===== src/rtl/bridge_pkg.sv =====
// Shared types and the gate-pattern decode for the bridge sequencer.
package bridge_pkg;

  typedef enum logic [2:0] {
    IDLE,
    START_ARM,
    DIS0,
    DIS1,
    DIS2,
    DIS3,
    ERROR
  } proto_state_t;

  typedef enum logic [1:0] {
    S_IDLE,
    S_PRECHARGE,
    S_SETTLE
  } start_state_t;

  typedef enum logic [2:0] {
    OFF,
    PLUS,
    MINUS,
    BALP,
    BALN,
    DISB
  } gate_pat_t;

  // Physical drive levels and indicator bits for one gate pattern.
  typedef struct packed {
    logic [3:0] top;
    logic [3:0] bot;
    logic       plus;
    logic       minus;
    logic       pause_p;
    logic       pause_n;
  } gate_drive_t;

  // Command codes on bus_data.
  localparam logic [2:0] CMD_OFF      = 3'd0;
  localparam logic [2:0] CMD_PLUS     = 3'd1;
  localparam logic [2:0] CMD_MINUS    = 3'd2;
  localparam logic [2:0] CMD_BALP     = 3'd3;
  localparam logic [2:0] CMD_BALN     = 3'd4;
  localparam logic [2:0] CMD_START    = 3'd5;
  localparam logic [2:0] CMD_SHUTDOWN = 3'd6;
  localparam logic [2:0] CMD_DIS      = 3'd7;

  // Map a pattern to its top/bottom drives and indicator flags.
  function automatic gate_drive_t pat_drive(input gate_pat_t p);
    gate_drive_t d;
    d = '0;
    case (p)
      PLUS:    begin d.top = 4'b0001; d.bot = 4'b0010; d.plus    = 1'b1; end
      MINUS:   begin d.top = 4'b0010; d.bot = 4'b0001; d.minus   = 1'b1; end
      BALP:    begin d.top = 4'b0100; d.bot = 4'b1000; d.pause_p = 1'b1; end
      BALN:    begin d.top = 4'b1000; d.bot = 4'b0100; d.pause_n = 1'b1; end
      DISB:    begin d.top = 4'b0100; d.bot = 4'b1000; d.plus    = 1'b1; end
      default: d = '0;
    endcase
    return d;
  endfunction

endpackage


===== src/rtl/gate_deadtime.sv =====
// Dead-time enforcement between gate patterns: a non-OFF pattern is only
// applied after DEADTIME_CYC consecutive all-off cycles; OFF applies at once.
module gate_deadtime
  import bridge_pkg::*;
#(
  parameter int DEADTIME_CYC = 50
) (
  input  logic      clk,
  input  logic      rst,
  input  gate_pat_t req_pat,
  input  logic      force_off,
  output gate_pat_t applied_pat,
  output logic      busy
);

  localparam int CW = $clog2(DEADTIME_CYC + 1);
  localparam logic [CW-1:0] CNT_MAX = CW'(DEADTIME_CYC);

  gate_pat_t      applied_q, applied_d;
  logic [CW-1:0]  cnt_q, cnt_d;
  logic           busy_q, busy_d;

  // Register the applied pattern, the all-off run length and the busy flag.
  always_ff @(posedge clk) begin
    if (rst) begin
      applied_q <= OFF;
      cnt_q     <= CNT_MAX;
      busy_q    <= 1'b0;
    end else begin
      applied_q <= applied_d;
      cnt_q     <= cnt_d;
      busy_q    <= busy_d;
    end
  end

  // Decide what reaches the gates this cycle. A change between two non-OFF
  // patterns always passes through OFF first, which restarts the count.
  // cnt counts OFF cycles including the one being entered, so a pattern is
  // held off for exactly DEADTIME_CYC visible cycles.
  always_comb begin
    applied_d = applied_q;
    if (force_off || req_pat == OFF) begin
      applied_d = OFF;
    end else if (req_pat != applied_q) begin
      if (applied_q != OFF)       applied_d = OFF;
      else if (cnt_q == CNT_MAX)  applied_d = req_pat;
      else                        applied_d = OFF;
    end

    cnt_d = '0;
    if (applied_d == OFF) cnt_d = (cnt_q == CNT_MAX) ? CNT_MAX : cnt_q + CW'(1);

    busy_d = (req_pat != OFF) && !force_off && (applied_d != req_pat);
  end

  assign applied_pat = applied_q;
  assign busy        = busy_q;

endmodule


===== src/rtl/bridge_seq_ctrl.sv =====
// Bridge sequencer: decodes strobed 3-bit commands, runs the precharge/settle
// start sequence and the discharge chain, latches faults and drives the gates
// through the dead-time stage.
module bridge_seq_ctrl
  import bridge_pkg::*;
#(
  parameter int FREQ          = 50000000,
  parameter int T_PRECHARGE_S = 15,
  parameter int T_SETTLE_S    = 1,
  parameter int DEADTIME_CYC  = 50,
  parameter int NUM_ERR       = 8
) (
  input  logic               clk,
  input  logic               rst,
  input  logic               bus_strobe,
  input  logic [2:0]         bus_data,
  input  logic [NUM_ERR-1:0] err_in,
  input  logic               err_clear,
  output logic [3:0]         o_top,
  output logic [3:0]         o_bot,
  output logic               o_plus,
  output logic               o_minus,
  output logic               o_pause_p,
  output logic               o_pause_n,
  output logic               o_st,
  output logic               o_ch,
  output logic               o_fan,
  output logic               o_break,
  output logic [NUM_ERR-1:0] err_latched,
  output logic               fault,
  output logic               ready,
  output logic               deadtime_busy
);

  localparam longint LOAD_PRE = longint'(FREQ) * longint'(T_PRECHARGE_S);
  localparam longint LOAD_SET = longint'(FREQ) * longint'(T_SETTLE_S);
  localparam longint MAX_LOAD = (LOAD_PRE > LOAD_SET) ? LOAD_PRE : LOAD_SET;
  localparam int     TW       = (MAX_LOAD > 0) ? $clog2(MAX_LOAD + 1) : 1;
  localparam logic [TW-1:0] PRE_T = TW'(LOAD_PRE);
  localparam logic [TW-1:0] SET_T = TW'(LOAD_SET);

  proto_state_t       state_q, state_d;
  start_state_t       start_q, start_d;
  logic [TW-1:0]      timer_q, timer_d;
  gate_pat_t          req_pat_q, req_pat_d;
  logic               strobe_q;
  logic               st_q, st_d, ch_q, ch_d, fan_q, fan_d;
  logic               brk_q, brk_d, fault_q, fault_d;
  logic [NUM_ERR-1:0] err_latched_q, err_latched_d;

  logic        cmd_fire, err_any, start_active, run_ok, timer_last;
  gate_pat_t   applied_pat;
  gate_drive_t drive;

  assign cmd_fire     = strobe_q && !bus_strobe;
  assign err_any      = |err_in;
  assign start_active = (start_q != S_IDLE);
  assign run_ok       = st_q && !ch_q && !start_active;
  assign timer_last   = (timer_q <= TW'(1));

  // State register for the protocol FSM and all sequencer flops.
  always_ff @(posedge clk) begin
    if (rst) begin
      state_q       <= IDLE;
      start_q       <= S_IDLE;
      timer_q       <= '0;
      req_pat_q     <= OFF;
      strobe_q      <= 1'b0;
      st_q          <= 1'b0;
      ch_q          <= 1'b0;
      fan_q         <= 1'b0;
      brk_q         <= 1'b0;
      fault_q       <= 1'b0;
      err_latched_q <= '0;
    end else begin
      state_q       <= state_d;
      start_q       <= start_d;
      timer_q       <= timer_d;
      req_pat_q     <= req_pat_d;
      strobe_q      <= bus_strobe;
      st_q          <= st_d;
      ch_q          <= ch_d;
      fan_q         <= fan_d;
      brk_q         <= brk_d;
      fault_q       <= fault_d;
      err_latched_q <= err_latched_d;
    end
  end

  // Next protocol state: a fault overrides everything, ERROR only leaves
  // through a clean err_clear, otherwise commands walk the decode chain.
  always_comb begin
    state_d = state_q;
    if (err_any) begin
      state_d = ERROR;
    end else if (state_q == ERROR) begin
      if (err_clear) state_d = IDLE;
    end else if (cmd_fire) begin
      case (state_q)
        IDLE: begin
          if (bus_data == CMD_START && !start_active) state_d = START_ARM;
          if (bus_data == CMD_DIS   && !start_active) state_d = DIS0;
        end
        DIS0:    state_d = (bus_data == CMD_OFF) ? DIS1 : IDLE;
        DIS1:    state_d = (bus_data == CMD_DIS) ? DIS2 : IDLE;
        DIS2:    state_d = (bus_data == CMD_OFF) ? DIS3 : IDLE;
        default: state_d = IDLE;
      endcase
    end
  end

  // Sequencer actions. Ordering sets priority: timer expiry first, then
  // command effects (so shutdown beats expiry), then fault clear, then fault.
  always_comb begin
    start_d       = start_q;
    timer_d       = timer_q;
    req_pat_d     = req_pat_q;
    st_d          = st_q;
    ch_d          = ch_q;
    fan_d         = fan_q;
    brk_d         = brk_q;
    fault_d       = fault_q;
    err_latched_d = err_latched_q | err_in;

    case (start_q)
      S_PRECHARGE: begin
        if (timer_last) begin
          st_d    = 1'b1;
          timer_d = SET_T;
          start_d = S_SETTLE;
        end else begin
          timer_d = timer_q - TW'(1);
        end
      end
      S_SETTLE: begin
        if (timer_last) begin
          ch_d    = 1'b0;
          timer_d = '0;
          start_d = S_IDLE;
        end else begin
          timer_d = timer_q - TW'(1);
        end
      end
      default: ;
    endcase

    if (cmd_fire && state_q != ERROR) begin
      case (state_q)
        IDLE: begin
          case (bus_data)
            CMD_OFF:   req_pat_d = OFF;
            CMD_PLUS:  if (run_ok) req_pat_d = PLUS;
            CMD_MINUS: if (run_ok) req_pat_d = MINUS;
            CMD_BALP:  if (run_ok) req_pat_d = BALP;
            CMD_BALN:  if (run_ok) req_pat_d = BALN;
            CMD_SHUTDOWN: begin
              start_d   = S_IDLE;
              timer_d   = '0;
              req_pat_d = OFF;
              st_d      = 1'b0;
              ch_d      = 1'b0;
              fan_d     = 1'b0;
            end
            default: ;
          endcase
        end
        START_ARM: begin
          if (bus_data == CMD_OFF) begin
            req_pat_d = OFF;
            fan_d     = 1'b1;
            st_d      = 1'b0;
            ch_d      = 1'b1;
            timer_d   = PRE_T;
            start_d   = S_PRECHARGE;
          end
        end
        DIS3: begin
          if (!st_q && !ch_q) begin
            if (bus_data == CMD_PLUS) req_pat_d = PLUS;
            if (bus_data == CMD_BALP) req_pat_d = DISB;
          end
        end
        default: ;
      endcase
    end

    if (state_q == ERROR && err_clear && !err_any) begin
      err_latched_d = '0;
      brk_d         = 1'b0;
      fault_d       = 1'b0;
    end

    if (err_any) begin
      fault_d   = 1'b1;
      brk_d     = 1'b1;
      fan_d     = 1'b1;
      st_d      = 1'b0;
      ch_d      = 1'b0;
      req_pat_d = OFF;
      start_d   = S_IDLE;
      timer_d   = '0;
    end
  end

  gate_deadtime #(
    .DEADTIME_CYC(DEADTIME_CYC)
  ) u_deadtime (
    .clk        (clk),
    .rst        (rst),
    .req_pat    (req_pat_d),
    .force_off  (err_any),
    .applied_pat(applied_pat),
    .busy       (deadtime_busy)
  );

  assign drive       = pat_drive(applied_pat);
  assign o_top       = drive.top;
  assign o_bot       = drive.bot;
  assign o_plus      = drive.plus;
  assign o_minus     = drive.minus;
  assign o_pause_p   = drive.pause_p;
  assign o_pause_n   = drive.pause_n;
  assign o_st        = st_q;
  assign o_ch        = ch_q;
  assign o_fan       = fan_q;
  assign o_break     = brk_q;
  assign fault       = fault_q;
  assign err_latched = err_latched_q;
  assign ready       = (state_q == IDLE);

endmodule


===== config.mk =====
export PLATFORM = asap7
export DESIGN_NAME = bridge_seq_ctrl
export DESIGN_NICKNAME = d
export VERILOG_FILES = /design/src/rtl/bridge_pkg.sv /design/src/rtl/gate_deadtime.sv /design/src/rtl/bridge_seq_ctrl.sv
export SDC_FILE = /design/constraint.sdc
export NUM_CORES = 1
export LEC_CHECK = 0
export ABC_CLOCK_PERIOD_IN_PS = 680
export BUFFER_PORTS_ARGS = -buffer_cell BUFx4_ASAP7_75t_R
export CAP_MARGIN = 20
export CORE_ASPECT_RATIO = 0.9
export CORE_UTILIZATION = 50
export CORNER = TC
export DETAILED_ROUTE_END_ITERATION = 10
export PLACE_DENSITY = 0.78
export SLEW_MARGIN = 20
export SYNTH_ARGS = -nofsm -noshare
export SYNTH_HDL_FRONTEND = slang
export SYNTH_HIERARCHICAL = 1
export SYNTH_MINIMUM_KEEP_SIZE = 0
export SYNTH_SLANG_ARGS = --single-unit
export TNS_END_PERCENT = 5

===== constraint.sdc =====
# times in ps, capacitances in fF
create_clock -name clk -period 680 [get_ports clk]
set_input_delay 136 -clock clk [delete_from_list [all_inputs] [get_ports clk]]
set_output_delay 136 -clock clk [all_outputs]
set_load 10 [all_outputs]

==> results of run 1 <==
[power by group]
part,switching (mW),leakage (nW),internal [mW]
Clock,0.0415,2.42,0.0463
Sequential,0.00268,13.5,0.109
Combinational,0.0166,51.6,0.0132
Total,0.0608,67.5,0.168
[cell type report]
type	count	area, um^2
fillers	585	48.7
inverters	45	1.97
repair buffers	41	4.18
flip-flops and latches	61	17.8
multi-input cells	301	34.9
clock inverters	4	0.321
clock buffers	12	1.59
well taps	74	2.16
[cell families after synthesis]
family,synth area share (%)
adders and majority gates,0.232
xor gates and xnor gates,9.07
AOI/OAI and AO/OA,23.1
and+or+nand+nor,29.3
DFF,31.5
buffers and inverters,6.81
[worst paths after layout]
kind                                startpoint                  end  slack (ps)  cells past startpoint
worst min register to register  err_latched[2]       err_latched[2]          68                      2
worst max register to register      state_q[0]  u_deadtime/cnt_q[3]         228                     10
worst min-delay path            err_latched[2]       err_latched[2]          68                      2
worst max-delay path                state_q[0]  u_deadtime/cnt_q[3]         228                     10
[through the flow]
step	power [mW]	hold WS, ps	cell area (um^2)	worst slack (ps)
global placement	0.145	67.2	61.0	172
global route	0.235	70.0	62.9	216
floorplan	0.139	71.0	56.6	193
CTS	0.230	68.1	62.9	233
detailed placement	0.145	67.8	61.0	166
finish	0.229	68.0	62.9	228
[worst max-delay path, delay by kind of cell, from the launching register on]
family	cells	cell delay, ps
xor+xnor	1	35
buf+inv	1	45
simple gates	2	68
flops	1	86
compound gates	6	202
[registers in the layout, indices dropped and copies added, names as in the netlist]
name                    cells
timer_q                    30
req_pat_q                   3
u_deadtime/cnt_q            6
err_latched                 8
o_fan                       1
o_st                        1
o_ch                        1
u_deadtime/busy             1
start_q                     2
fault                       1
state_q                     3
strobe_q                    1
u_deadtime/applied_pat      3
[per-layer routing]
layer / share of wire (%) / vias to the layer above / global-route usage, %
M1: - / 1615 / -
M2: 42 / 2189 / 19.9
M3: 46 / 235 / 15.3
M4: 9.1 / 34 / 2.78
M5: 2.4 / 0 / 2.27
M6: 0 / 0 / 0
M7: 0 / - / 0
[placed cells by master (no fill, tap or decap), types with 6 or more instances in the layout]
| master | n |
|---|---|
| DFFHQNx1 | 61 |
| BUFx4 | 50 |
| INVx1 | 45 |
| OA21x2 | 31 |
| AND2x2 | 27 |
| AND3x1 | 26 |
| XNOR2x2 | 24 |
| AND4x1 | 22 |
| AND5x1 | 15 |
| NOR2x1 | 13 |
| NAND2x1 | 13 |
| AO21x1 | 12 |
| OR3x1 | 10 |
| OA211x2 | 10 |
| AOI21x1 | 9 |
| XOR2x2 | 8 |
| AND4x2 | 8 |
| AO32x1 | 8 |
| AND2x4 | 7 |
| AO21x2 | 7 |
| OR2x2 | 6 |
==> impl_metrics.json, run 1 <==
{
  "setup.worst_path.start_class": "register",
  "synthTopCellsByCount": "DFFHQNx1 (61), INVx1 (45), OA21x2 (31)",
  "gp_congestion": 0.574,
  "yosysMostFrequentCell": "DFFHQNx1",
  "postCtsSetupBuffers": 0,
  "ys_seq_area_share_pct": 31.5,
  "cts_root_buf": "BUFx4",
  "final_nets": 474,
  "cts_resized": 0,
  "rsz0062_at_grt": "false",
  "cts_buffer_depth": 2,
  "endpoint_kind": "register",
  "synthFlopType": "DFFHQNx1",
  "netlist_area_um2": 56.6,
  "finalSetupTns_ps": 0,
  "wl_per_cell_um": 1.96,
  "drv_cap": 0,
  "avgSynthCellArea_um2": 0.132,
  "vias": 4073,
  "die_area_um2": 160,
  "path_max_fanout": 8,
  "maxSlewViolCount": 0,
  "ys_async_sr_fraction_pct": 0,
  "grt_pass1_wl_um": 1720,
  "worstPathCellList": "INVx1, OA211x2, AO22x1, AO21x1, OA211x2, XOR2x2, AND4x1, AO21x1, AOI22x1, AND5x1",
  "core_um2": 112,
  "synthCells": 428,
  "area_growth_pct": 11.3,
  "m4_length_um": 96,
  "yosysTopAreaCellShare_pct": 31.5,
  "critPathKind": "register to register",
  "worstMarginPinSlew_ps": 173,
  "final.setup_skew_ps": 4.51,
  "start_util_pct": 50.6,
  "insertedDiodeCount": 0,
  "cts_sinks": 61,
  "grt_max_degree": 15,
  "cts_hold_buf": 0,
  "timing.final.crit_share_pct": 66.5,
  "final_antenna_net_count": 0,
  "cp_data_required_time_ps": 730,
  "drive_gt1_share_pct": 42.9,
  "max_slew_margin_pct": 45.8,
  "ios": 42,
  "drt_iter0_markers": 86,
  "cts_made_buffers": 9,
  "critical-path-max-stage-delay_ps": 86,
  "cts_tree": "built",
  "wl_m2_um": 444,
  "dp_cells": 522,
  "ys_top_cells_by_area": "DFFHQNx1 (31%), XNOR2x2 (6.8%), OA21x2 (5.6%)",
  "stdcell_count": 538,
  "outcome": "finished, final reports clean",
  "synth_nets": 443,
  "final-hold-violation-count": 0,
  "hold_path.class": "register to register",
  "p_leak_nw": 67.5,
  "firstDrtPassIters": 4,
  "grt_pass1_vias": 3731,
  "slowest_stage": "DFFHQNx1",
  "synth-seq-cells": 61,
  "max_clock_freq_ghz": 2.21,
  "wl_m3_um": 487,
  "fin_crit_ps": 452,
  "num_rows": 37,
  "drc": 0,
  "vdd_ir_drop_max_v": 0.00144,
  "post_synth_num_cell_types": 40,
  "die_height_um": 12.1,
  "routed_wl_um": 1050,
  "dp_hpwl_um": 789,
  "final_core_util_pct": 56.4,
  "grt_overflow": 0,
  "power.density_nw_per_um2": 3640,
  "finalSetupViolCount": 0,
  "htreeDepth": 3,
  "worstPathArrival_ps": 502,
  "port_buffers": 41,
  "grt_use_total_pct": 8.21,
  "cts.clk_slew.worst_paths_ps": 23,
  "yosysWarnings": 33,
  "synth_area_leader_cell": "DFFHQNx1",
  "chipWidth_um": 13.2,
  "post_drt_via_cell_ratio": 7.57,
  "clock_latency_ps": 63
}
Note: power is estimated with default switching activity, not from simulation.
==> run 2, diff against run 1 <==
--- a/config.mk
+++ b/config.mk
@@ -5,14 +5,14 @@
 export SDC_FILE = /design/constraint.sdc
 export NUM_CORES = 1
 export LEC_CHECK = 0
-export ABC_CLOCK_PERIOD_IN_PS = 680
+export ABC_CLOCK_PERIOD_IN_PS = 390
 export BUFFER_PORTS_ARGS = -buffer_cell BUFx4_ASAP7_75t_R
 export CAP_MARGIN = 20
 export CORE_ASPECT_RATIO = 0.9
 export CORE_UTILIZATION = 50
 export CORNER = TC
 export DETAILED_ROUTE_END_ITERATION = 10
-export PLACE_DENSITY = 0.78
+export PLACE_DENSITY = 0.81
 export SLEW_MARGIN = 20
 export SYNTH_ARGS = -nofsm -noshare
 export SYNTH_HDL_FRONTEND = slang
==> constraint.sdc (replaced) <==
# times in ps, capacitances in fF
create_clock -name clk -period 390 [get_ports clk]
set_input_delay 78 -clock clk [delete_from_list [all_inputs] [get_ports clk]]
set_output_delay 78 -clock clk [all_outputs]
set_load 10 [all_outputs]
==> impl_metrics.json, run 2 (synthesis results as in run 1) <==
{
  "outcome": "finished, final reports clean",
  "start_util_pct": 50.6,
  "cp_data_required_time_ps": 443,
  "die_area_um2": 160,
  "setup.worst_path.start_class": "register",
  "firstDrtPassIters": 4,
  "timing.final.crit_share_pct": 99.5,
  "num_rows": 37,
  "crit_start": "state_q[0]",
  "final-hold-violation-count": 0,
  "endpoint_kind": "register",
  "cts_buffer_depth": 2,
  "slowest_stage": "DFFHQNx1",
  "crit_top_cell": "OA21x2",
  "r2r-end": "u_deadtime/cnt_q[5]",
  "hold_path.class": "input port to register",
  "path_max_fanout": 5,
  "p_comb_share_pct": 13.2,
  "drc": 0,
  "cts.clk_slew.worst_paths_ps": 23,
  "drv_cap": 0,
  "whs_ps": 38.2,
  "critPathKind": "register to register",
  "wl_per_cell_um": 1.93,
  "power.density_nw_per_um2": 6850,
  "p_int_mw": 0.351,
  "swShare_pct": 24.6,
  "ios": 42,
  "die_height_um": 12.1,
  "area_growth_pct": 20.3,
  "power.switching_mw": 0.115,
  "chipWidth_um": 13.2,
  "final_nets": 519,
  "cts_root_buf": "BUFx4",
  "final_cell_mix": "DFFHQNx1 (61), BUFx4 (50), INVx1 (44), BUFx3 (42), OA21x2 (31)",
  "rsz0062_at_grt": "true",
  "grt_pass1_vias": 4011,
  "min_to": "state_q[2]",
  "insertedDiodeCount": 0,
  "vias": 4315,
  "holdPathStages": 2,
  "worstPathCellList": "NAND3x1, INVx3, BUFx6f, OA21x2, OA21x2, OA21x2, OA21x2, XOR2x2, AND4x1, AO21x1, NAND2x1, BUFx3, AO31x2",
  "fin_crit_ps": 388,
  "drt_iter0_markers": 80,
  "r2r-start": "state_q[0]",
  "htreeDepth": 3,
  "dp_hpwl_um": 861,
  "cts_tree": "built",
  "port_buffers": 41,
  "max_clock_freq_ghz": 2.58,
  "final_common_cell": "DFFHQNx1",
  "vdd_ir_drop_max_v": 0.00306,
  "finalSetupViolCount": 0,
  "largest_reg_flops": 30,
  "path_delay_family": "compound AO/OA/AOI/OAI gates",
  "hp-start": "rst",
  "post_drt_via_cell_ratio": 7.40,
  "cts_made_buffers": 9,
  "critical-path-max-stage-delay_ps": 68,
  "p_leak_nw": 76.8,
  "crit_buf_inv": 3,
  "worstPathArrival_ps": 441,
  "drive_gt1_share_pct": 48.3,
  "clock_latency_ps": 64,
  "grt_pass1_wl_um": 1850,
  "max_slew_margin_pct": 74.3,
  "r2r_cells": 13,
  "postPlaceCellArea_um2": 64.8,
  "max_flop_register": "timer_q",
  "core_um2": 112,
  "gp_congestion": 0.588,
  "routed_wl_um": 1120,
  "seq_power_share_pct": 41.5,
  "power_frac_clock_pct": 45.4,
  "worstMarginPinSlew_ps": 82.2,
  "grt_max_degree": 13,
  "rrSetupSlack_ps": 2,
  "maxSlewViolCount": 0,
  "cts_sinks": 61,
  "final.setup_skew_ps": 3.91,
  "grt_overflow": 0,
  "final_antenna_net_count": 0,
  "grt_use_total_pct": 8.77,
  "final_area_um2": 68.1
}
[run 2: cell types whose count changed in the layout (fill, tap and decap cells not counted), sizes merged]
cell  before  now
BUF       53   99
INV       49   48
[run 2: final cells by class]
class / instances / area (um^2)
Sequential cell: 61 / 17.8
Inverter: 45 / 2.00
Timing Repair Buffer: 86 / 8.30
Fill cell: 548 / 43.6
Clock buffer: 13 / 2.43
Multi-Input combinational cell: 301 / 35.1
Tap cell: 74 / 2.16
Clock inverter: 3 / 0.292
[run 2: worst max path at each step]
stage / end / slack, ps / cells after the start
floorplan: u_deadtime/cnt_q[2] / -30 / 11
global placement: u_deadtime/cnt_q[5] / -31 / 12
detailed placement: u_deadtime/cnt_q[5] / -40 / 13
CTS: u_deadtime/cnt_q[5] / 0.04 / 13
global route: u_deadtime/cnt_q[5] / -5 / 13
finish: u_deadtime/cnt_q[5] / 2 / 13
[run 2: power groups by stage]
stage | Combinational, mW | Sequential, mW | Clock, mW
6_report | 0.0614 | 0.193 | 0.211
5_1_grt | 0.0634 | 0.194 | 0.218
4_1_cts | 0.0614 | 0.193 | 0.212
3_5_place_dp | 0.0606 | 0.201 | 0
3_3_place_gp | 0.0599 | 0.201 | 0
2_1_floorplan | 0.0428 | 0.200 | 0
[run 2: timing repair]
item	4_1_cts	5_1_grt
hold buffers	0	0
setup buffers	4	0
endpoints found under the setup margin	6	6
gates resized for setup	3	0
pin swaps	9	4
[run 2: routing by layer]
metal	track usage [%]	routed length [um]	part of all wire, %
M7	0	0	0
M6	0	0	0
M5	2.86	33	2.9
M4	2.02	95	8.5
M3	17.8	553	49
M2	20.1	440	39
[run 2: metrics by stage]
stage,utilization [%],std cells,setup WS (ps),power [mW],setup TNS [ps]
floorplan,-,428,-30.4,0.243,-119
global placement,58.1,564,-30.9,0.261,-184
detailed placement,58.1,564,-39.5,0.262,-237
CTS,60.9,583,0.0442,0.467,0
global route,60.9,583,-4.84,0.475,-18.0
finish,60.9,583,1.84,0.466,0
